===== config.mk =====
export PLATFORM = asap7
export DESIGN_NAME = fetch_queue
export DESIGN_NICKNAME = d
export VERILOG_FILES = /design/src/rtl/fetch_queue.sv
export SDC_FILE = /design/constraint.sdc
export NUM_CORES = 1
export LEC_CHECK = 0
export BUFFER_PORTS_ARGS = -buffer_cell BUFx4_ASAP7_75t_R
export CORE_MARGIN = 1
export CORE_UTILIZATION = 25
export CORNER = TC
export CTS_CLUSTER_DIAMETER = 15
export DETAILED_ROUTE_END_ITERATION = 10
export GPL_TIMING_DRIVEN = 1
export HOLD_SLACK_MARGIN = 5.0
export PLACE_DENSITY = 0.5
export SETUP_SLACK_MARGIN = 15.0
export SLEW_MARGIN = 20
export SYNTH_ARGS = -nofsm -noshare
export SYNTH_HDL_FRONTEND = slang
export SYNTH_SLANG_ARGS = --single-unit

===== constraint.sdc =====
# times in ps, capacitances in fF
create_clock -name clk -period 280 [get_ports clk]
set_input_delay 56 -clock clk [delete_from_list [all_inputs] [get_ports clk]]
set_output_delay 56 -clock clk [all_outputs]
set_load 1 [all_outputs]

===== src/rtl/fetch_queue.sv =====
`default_nettype none
// ============================================================================
// Module   : fetch_queue
// Purpose  : Circular fetch queue of {PC, instr} pairs between F and D stages,
//            with single-cycle redirect flush. Optional macro FETCH_ADEL_CHECK_EN
//            tags misaligned / out-of-range PCs as fetch address errors.
// Revision : 1.0
// ============================================================================
module fetch_queue #(
  parameter int DEPTH = 4
) (
  input  logic                     clk,
  input  logic                     reset,
  input  logic                     in_valid,
  input  logic [31:0]              in_pc,
  input  logic [31:0]              in_instr,
  output logic                     in_ready,
  output logic                     out_valid,
  output logic [31:0]              out_pc,
  output logic [31:0]              out_instr,
  output logic                     out_exc,
  input  logic                     out_ready,
  input  logic                     flush,
  output logic [$clog2(DEPTH):0]   count
);

  localparam int AW = $clog2(DEPTH);
  localparam int CW = AW + 1;
  localparam logic [CW-1:0] C_FULL = CW'(DEPTH);

  logic [AW-1:0] wr_ptr_q, wr_ptr_d;
  logic [AW-1:0] rd_ptr_q, rd_ptr_d;
  logic [CW-1:0] count_q, count_d;
  logic [31:0]   pc_mem_q    [DEPTH];
  logic [31:0]   instr_mem_q [DEPTH];
  logic          push, pop;
  logic [31:0]   wr_instr;

  assign in_ready  = (count_q != C_FULL);
  assign out_valid = (count_q != '0);
  assign push      = in_valid && in_ready;
  assign pop       = out_valid && out_ready;
  assign count     = count_q;

`ifdef FETCH_ADEL_CHECK_EN
  logic exc_new;
  logic exc_mem_q [DEPTH];

  // Misaligned or outside the instruction window: store a nop and flag it.
  assign exc_new  = (in_pc[1:0] != 2'b00) || (in_pc < 32'h0000_3000) ||
                    (in_pc > 32'h0000_6FFF);
  assign wr_instr = exc_new ? 32'h0000_0000 : in_instr;
  assign out_exc  = out_valid ? exc_mem_q[rd_ptr_q] : 1'b0;
`else
  assign wr_instr = in_instr;
  assign out_exc  = 1'b0;
`endif

  always_ff @(posedge clk) begin
    if (push && !flush) begin
      pc_mem_q[wr_ptr_q]    <= in_pc;
      instr_mem_q[wr_ptr_q] <= wr_instr;
`ifdef FETCH_ADEL_CHECK_EN
      exc_mem_q[wr_ptr_q]   <= exc_new;
`endif
    end
  end

  assign out_pc    = out_valid ? pc_mem_q[rd_ptr_q]    : 32'h0000_0000;
  assign out_instr = out_valid ? instr_mem_q[rd_ptr_q] : 32'h0000_0000;

  always_comb begin
    wr_ptr_d = wr_ptr_q;
    rd_ptr_d = rd_ptr_q;
    count_d  = count_q;
    if (flush) begin
      wr_ptr_d = '0;
      rd_ptr_d = '0;
      count_d  = '0;
    end else begin
      if (push) wr_ptr_d = wr_ptr_q + AW'(1);
      if (pop)  rd_ptr_d = rd_ptr_q + AW'(1);
      case ({push, pop})
        2'b10:   count_d = count_q + CW'(1);
        2'b01:   count_d = count_q - CW'(1);
        default: count_d = count_q;
      endcase
    end
  end

  always_ff @(posedge clk or negedge reset) begin
    if (!reset) begin
      wr_ptr_q <= '0;
      rd_ptr_q <= '0;
      count_q  <= '0;
    end else begin
      wr_ptr_q <= wr_ptr_d;
      rd_ptr_q <= rd_ptr_d;
      count_q  <= count_d;
    end
  end

endmodule
`default_nettype wire


After elaboration in Yosys (flattened, before gate mapping)
Memory sizes are Yosys's and may differ from the RTL's.
Cells that the tools add are included.

storage, ports and cells
  output and inout bits = 70
  ROM bits = 0
  RAM bits = 256
  bits in latches = 0
  word-level logic and storage cells = 30
  register bits = 7
  memories = 2
  input bits = 69

memory list
  name         words  bits a word  rd ports  clocked after memory_dff  wr ports  line  source
  instr_mem_q  4      32           1         0                         1         35    logic [31:0] instr_mem_q [DEPTH];
  pc_mem_q     4      32           1         0                         1         34    logic [31:0] pc_mem_q [DEPTH];

cells by class
  divide/modulo/power cells = 0
  $add $sub $neg = 4
  reduce and logical (&&, ||, !) cells = 8
  mux-type cells = 10
  bitwise operators = 0
  shift operators = 0
  multiply operators = 0
  $lt $le $gt $ge = 0
  equal/unequal tests = 3

operator list
  kind                                                                    count
  32-bit two-way mux                                                      2
  2-bit two-way mux                                                       4
  3-bit case mux with 2 select lines                                      1
  3-bit nonzero test                                                      2
  2-bit by 1-bit adder with 2-bit output (second input constant)          2
  2-bit nonzero test                                                      2
  3-bit by 1-bit adder with 3-bit output (second input constant)          1
  1-bit logical AND                                                       3
  3-bit two-way mux                                                       1
  3-bit != test (second input constant)                                   1
  3-bit by 1-bit subtractor with 3-bit output (second input constant)     1
  2-bit by 1-bit equality test with 1-bit output (second input constant)  1
  2-bit equality test (second input constant)                             1
  1-bit two-way mux                                                       2
  1-bit logical NOT                                                       1

Longest topological paths before layout
Gate-level depths: netlist of the first run.

  word-level depth = 5
  gate-level depth with buffers = 8

Worst setup path before layout of the first run
No wires, ideal clock.

  kind = register -> output
  start = reg rd_ptr_q[0]
  end = out out_pc[10]
  arrival time = 213.0 ps
  cell stages (with the launch flop) = 7
  required time = 224.0 ps
  setup slack = 11.0 ps
  path buffers = 3
  cell sequence = DFFASRHQNx1 -> BUFx3 -> BUFx2 -> BUFx2 -> NAND2x1 -> OA211x2 -> OA21x2

between the ends
  cells in the longest elaborated chain, start to end = 2

RTL lines
  item                    line  source
  start, declared         32    logic [AW-1:0] rd_ptr_q, rd_ptr_d;
  start signal, assigned  98    rd_ptr_q <= rd_ptr_d;
  memory read 4 x 32 bit  n/a
  32-bit two-way mux      69    assign out_pc = out_valid ? pc_mem_q[rd_ptr_q] : 32'h0000_0000;
  end, declared           19    output logic [31:0] out_pc,

No other way between the ends.

Final worst setup path of the first run
  start = reg rd_ptr_q[1]
  end = out out_instr[7]

between the ends
  cells in the longest elaborated chain, start to end = 2

RTL lines
  item                    line  source
  memory read 4 x 32 bit  n/a
  32-bit two-way mux      70    assign out_instr = out_valid ? instr_mem_q[rd_ptr_q] : 32'h0000_0000;
  end, declared           20    output logic [31:0] out_instr,

No other way between the ends.

==> results of run 1 <==
[layer usage]
layer | global-route usage | up-vias
M3 | 0.158 | 879
M1 | - | 5537
M7 | 0 | -
M4 | 0.0137 | 114
M6 | 0 | 0
M5 | 0.0110 | 0
M2 | 0.187 | 8689
[power by group through the flow]
stage	registers, mW	clock network [mW]	logic [mW]
after global routing	2.01	0.898	1.46
after global placement	2.01	0	1.16
after floorplan	1.99	0	0.961
final	1.99	0.857	1.39
after CTS	1.98	0.865	1.27
after detailed placement	2.01	0	1.17
[metrics by stage]
stage                     utilization  TNS [ps]  area [µm²]
after floorplan                     -         0         185
final                           0.340     -8595         249
after detailed placement        0.277      -275         203
after global placement          0.277      -255         203
after CTS                       0.312     -7234         229
after global routing            0.340    -11186         249
[cells by family after synthesis]
kind of cell    Yosys count  synth area share
other cells               2          0.000473
flops                   263             0.418
compound gates          522             0.298
buf+inv                 336             0.116
simple gates            345             0.166
xor+xnor                  3           0.00260
[state kept, by name, summed over array words and instances (netlist names)]
register / flops
rd_ptr_q: 2
pc_mem_q: 128
count: 3
wr_ptr_q: 2
instr_mem_q: 128
[placed cells by master, fill, tap and decap left out, types with 2 or more instances in the layout]
cell,netlist,final
BUFx10,0,4
BUFx4,0,87
AO21x1,79,79
BUFx3,39,26
OA21x2,194,194
BUFx12f,5,91
BUFx2,72,72
BUFx8,0,3
AND2x6,0,2
OR3x1,134,134
NAND2x2,1,35
BUFx6f,11,126
DFFASRHQNx1,7,7
INVx4,0,2
AND3x1,67,67
INVx1,200,196
DFFHQNx1,256,256
AND2x2,4,4
BUFx16f,0,15
BUFx4f,9,11
AOI21x1,66,66
OA211x2,130,130
AO21x2,50,50
NAND2x1,131,97
TIEHIx1,1,7
NOR2x2,2,2
XNOR2x2,3,3
INVx3,0,3
[area by class of cell]
class	count	share of cell area
tie cells	8	0.00140
repair buffers	412	0.244
clock buffers	24	0.0234
clock inverters	4	0.00158
well taps	251	0.0294
multi-input cells	871	0.355
inverters	200	0.0356
flip-flops and latches	263	0.310
[worst reg2reg max path: stages, from the launching register on]
cell	delay, ps
DFFASRHQNx1	69
BUFx3	30
NAND2x2	14
BUFx6f	19
OA211x2	37
BUFx6f	26
BUFx6f	22
BUFx12f	19
AND3x1	35
AO21x2	17
[final timing paths]
kind / startpoint / to / slack, ps
worst min-delay path: in_instr[28] / instr_mem_q[0][28] / 12
worst min register to register: instr_mem_q[1][28] / instr_mem_q[1][28] / 64
worst max register to register: count[0] / pc_mem_q[1][30] / -24
max in group asynchronous: reset / rd_ptr_q[1] / 241
worst max-delay path: rd_ptr_q[1] / out_instr[7] / -105
min in group asynchronous: reset / count[2] / 18
[repair_timing]
item / 4_1_cts / 5_1_grt
setup endpoints to repair: 187 / 329
pin swaps: 34 / 209
gates cloned: 34 / 48
setup buffers: 29 / 31
hold buffers: 68 / 0
endpoints found under the hold margin: 74 / 0
resized for setup: 181 / 285
==> impl_metrics.json, run 1 <==
{
  "dr.pass1.iters": 4,
  "total_power_mw": 4.24,
  "tightest_slew_ps": 117,
  "placed_cells": 1800,
  "hold_class": "in2reg",
  "syn_area_um2": 185,
  "grt_pass1_vias": 12600,
  "crit_cells": 4,
  "rsz0062_at_grt": "true",
  "power_density_nw_per_um2": 17000,
  "syn_avg_cell_area_um2": 0.126,
  "cp-start-kind": "flop",
  "fin_skew_ps": 9.15,
  "vias": 15200,
  "grt_overflow": 0,
  "ir_drop_v": 0.00611,
  "grt_usage": 0.0764,
  "fin_cells": 2033,
  "regArea_um2": 77.3,
  "swShare": 0.284,
  "synthCells": 1471,
  "routed_wl_um": 6180,
  "holdWs_ps": 12.1,
  "setup_viol": 272,
  "synthTopCellsByCount": "256 x DFFHQNx1, 200 x INVx1, 194 x OA21x2",
  "drc": 0,
  "dominantRegCellSynth": "DFFHQNx1",
  "rows": 100,
  "ff2ff_path_depth": 9,
  "grt_max_degree": 65,
  "cts_tree": "built",
  "insertedDiodeCount": 0,
  "p_sw_mw": 1.20,
  "wl_m3_um": 2990,
  "async_flop_share": 0.0266,
  "fillers": 3350,
  "ys_ff_latch": 263,
  "critical_path_class": "reg2out",
  "initial_core_util": 0.252,
  "grt_pass1_wl_um": 8060,
  "fin_nets": 1842,
  "viasPerCell": 7.49,
  "synth.most_common_cell": "DFFHQNx1",
  "multi_input_area_um2": 88.4,
  "setup_slack_ps": -105,
  "path_cells": "BUFx10 > OA211x2 > OA21x2 > BUFx4",
  "cp-end-kind": "primary output",
  "top_layer_used": "M5",
  "cts.sinks": 263,
  "fin_crit_ps": 385,
  "power_frac_seq": 0.469,
  "worstHoldPathCells": 3,
  "slowest_stage": "DFFASRHQNx1",
  "critPathMaxFanout": 35,
  "h-tree-depth": 1,
  "critPathRequiredTime_ps": 224,
  "clkPwrFrac": 0.202,
  "io_buffers": 137,
  "synthTopCellsByArea": "DFFHQNx1 40%, OA21x2 11%, OA211x2 8.2%",
  "cp_top_family": "compound AO/OA/AOI/OAI gates",
  "max_slew_margin": 0.634,
  "clkSlewWorstSetupHoldPaths_ps": 20,
  "yosysSeqAreaShare": 0.418,
  "max_freq_mhz": 2590,
  "cts_root_buf": "BUFx8",
  "yosys.cell_types.count": 30,
  "die_w_um": 29.2,
  "cp_num_buf_inv": 2,
  "timing.final.hold_violations": 0,
  "yosysWarnings": 1,
  "p_int_mw": 3.04,
  "drtIter0Drc": 341,
  "cts.path.max_buffers": 3,
  "die_y_um": 29.2,
  "synth_top_cell_area_share": 0.404,
  "m2_length_um": 2610,
  "antenna_left": 0,
  "critPathArrivalTime_ps": 329,
  "cts_made_buffers": 17,
  "io_pins": 139,
  "cap_violations": 0,
  "max_stage_delay_ps": 75,
  "syn2layout_area_growth_pct": 34.7,
  "die_area_um2": 852,
  "wl_m4_um": 454,
  "leakage_nw": 274,
  "synth_top_area_cell": "DFFHQNx1",
  "layout-drive-gt1-share": 0.487,
  "clk_latency_ps": 88,
  "wire_per_inst_um": 3.04,
  "globalplace.congestion": 0.534,
  "slew_violations": 0,
  "p_comb_frac": 0.329,
  "core_area_um2": 733,
  "failed_checks": "setup timing",
  "dp_slack_ps": -10.3,
  "period_share": 1.38,
  "status": "finished with violations",
  "hpwl_um": 3200
}
Note: power is estimated with default switching activity, not from simulation.
==> run 2: changes to the inputs <==
clock period = 420 ps   (was 280 ps; I/O delays follow)
==> run 2 against run 1 <==
Against the previous run: the run still ends with setup timing unresolved; setup slack improved by 100 ps; utilization decreased by 4.4 points; largest cell class unchanged; non-clock buffer count decreased by 215; largest power group unchanged; via count decreased by 11%; cell count decreased by 10%; flip-flop and latch count unchanged; first-iteration DRC count decreased by 20%; critical endpoint is now out_instr[11].
==> impl_metrics.json, run 2 (synthesized netlist as in run 1, its figures left out) <==
{
  "die_area_um2": 852,
  "syn2layout_area_growth_pct": 17.2,
  "max_stage_delay_ps": 70,
  "final_cell_mix": "256 x DFFHQNx1, 199 x INVx1, 194 x OA21x2",
  "critPathArrivalTime_ps": 338,
  "cts.sinks": 263,
  "setup_tns_ps": -10.1,
  "clk_latency_ps": 88,
  "layout.cells.most_common": "DFFHQNx1",
  "clkPwrFrac": 0.232,
  "leakage_nw": 210,
  "m2_usage": 0.176,
  "clkSlewWorstSetupHoldPaths_ps": 17,
  "grt_max_degree": 129,
  "total_power_mw": 2.81,
  "vias": 13600,
  "status": "finished with violations",
  "cp-start-kind": "flop",
  "initial_core_util": 0.252,
  "dp_slack_ps": 68.1,
  "cts_root_buf": "BUFx8",
  "cts_tree": "built",
  "critPathRequiredTime_ps": 336,
  "busiest_layer": "M2",
  "die_w_um": 29.2,
  "cp-end-kind": "primary output",
  "setup_slack_ps": -2.39,
  "grt_pass1_vias": 12200,
  "io_pins": 139,
  "grtUsagem3": 0.140,
  "globalplace.congestion": 0.518,
  "rrSetupSlack_ps": 83,
  "slowest_stage": "DFFASRHQNx1",
  "dr.pass1.iters": 4,
  "critical_path_class": "reg2out",
  "swShare": 0.281,
  "p_int_mw": 2.02,
  "antenna_left": 0,
  "dpl_cell_area_um2": 198,
  "cts.path.max_buffers": 3,
  "grt_overflow": 0,
  "power_density_nw_per_um2": 13000,
  "grt_pass1_wl_um": 7560,
  "path_cells": "INVx2 > BUFx6f > OA211x2 > OA21x2 > BUFx4",
  "core_area_um2": 733,
  "wire_per_inst_um": 2.87,
  "cts_made_buffers": 18,
  "cap_violations": 0,
  "hpwl_um": 2760,
  "routed_wl_um": 5220,
  "die_y_um": 29.2,
  "fin_crit_ps": 422,
  "h-tree-depth": 1,
  "critPathMaxFanout": 33,
  "grt_usage": 0.0707,
  "period_share": 1.01,
  "io_buffers": 137,
  "hold_class": "in2reg",
  "fin_nets": 1627,
  "grtUsagem4": 0.0155,
  "tightest_slew_ps": 201,
  "viasPerCell": 7.45,
  "rsz0062_at_grt": "true",
  "ir_drop_v": 0.00409,
  "slew_violations": 0,
  "rows": 100,
  "fillers": 3317,
  "drc": 0,
  "max_freq_mhz": 2370,
  "insertedDiodeCount": 0,
  "layout-drive-gt1-share": 0.420,
  "fin_skew_ps": 8.16,
  "p_comb_frac": 0.295,
  "setup_viol": 7,
  "p_sw_uw": 791,
  "failed_checks": "setup timing",
  "timing.final.hold_violations": 0,
  "power_frac_seq": 0.473,
  "drtIter0Drc": 274,
  "max_slew_margin": 0.370,
  "final_area_um2": 217
}
run 2: power groups by stage:
stage | Sequential [mW] | Clock, mW | Combinational (mW)
after floorplan | 1.33 | 0 | 0.641
after global placement | 1.34 | 0 | 0.749
after detailed placement | 1.34 | 0 | 0.754
after CTS | 1.32 | 0.663 | 0.799
after global routing | 1.34 | 0.683 | 0.874
final | 1.33 | 0.654 | 0.829
run 2: what timing repair did:
item                                    4_1_cts  5_1_grt
hold buffers                                  1        1
endpoints found under the setup margin       65       64
pin swaps                                    20       78
gates resized for setup                      61      111
gates cloned                                 15        7
hold endpoints to repair                      7        2
setup buffers                                 7        1
run 2: layout make-up:
type | count | area (µm²) | share of cell area
clock inverter | 7 | 0.860 | 0.00397
timing repair buffer | 197 | 26.6 | 0.123
inverter | 200 | 8.76 | 0.0404
sequential | 263 | 77.3 | 0.357
tap | 251 | 7.32 | 0.0338
tie | 8 | 0.350 | 0.00161
clock buffer | 25 | 6.94 | 0.0320
multi-input combinational | 870 | 88.6 | 0.409
run 2: worst max-delay path, delay by kind of cell, from the launching register on:
family,cells,cell delay [ps]
compound gates,2,89
flops,1,70
buf+inv,3,67
run 2: final timing paths:
kind | to | cells past startpoint | from
worst min register to register | instr_mem_q[1][24] | 2 | instr_mem_q[1][24]
worst min-delay path | rd_ptr_q[0] | 2 | flush
worst max-delay path | out_instr[11] | 5 | rd_ptr_q[1]
max in group asynchronous | count[1] | 3 | reset
min in group asynchronous | wr_ptr_q[0] | 3 | reset
worst max register to register | instr_mem_q[3][7] | 6 | count[0]
run 2: layer usage:
layer | wire length [µm] | vias up
M1 | - | 5109
M2 | 2290 | 7656
M3 | 2430 | 698
M4 | 395 | 110
M5 | 110 | 0
M6 | 0 | 0
M7 | 0 | -
run 2: metrics by stage:
stage	std cells	util	hold slack, ps
finish	1821	0.296	19.2
detailed placement	1757	0.269	64.6
global placement	1757	0.269	64.8
CTS	1812	0.289	6.80
floorplan	1477	-	62.8
global route	1821	0.296	13.2
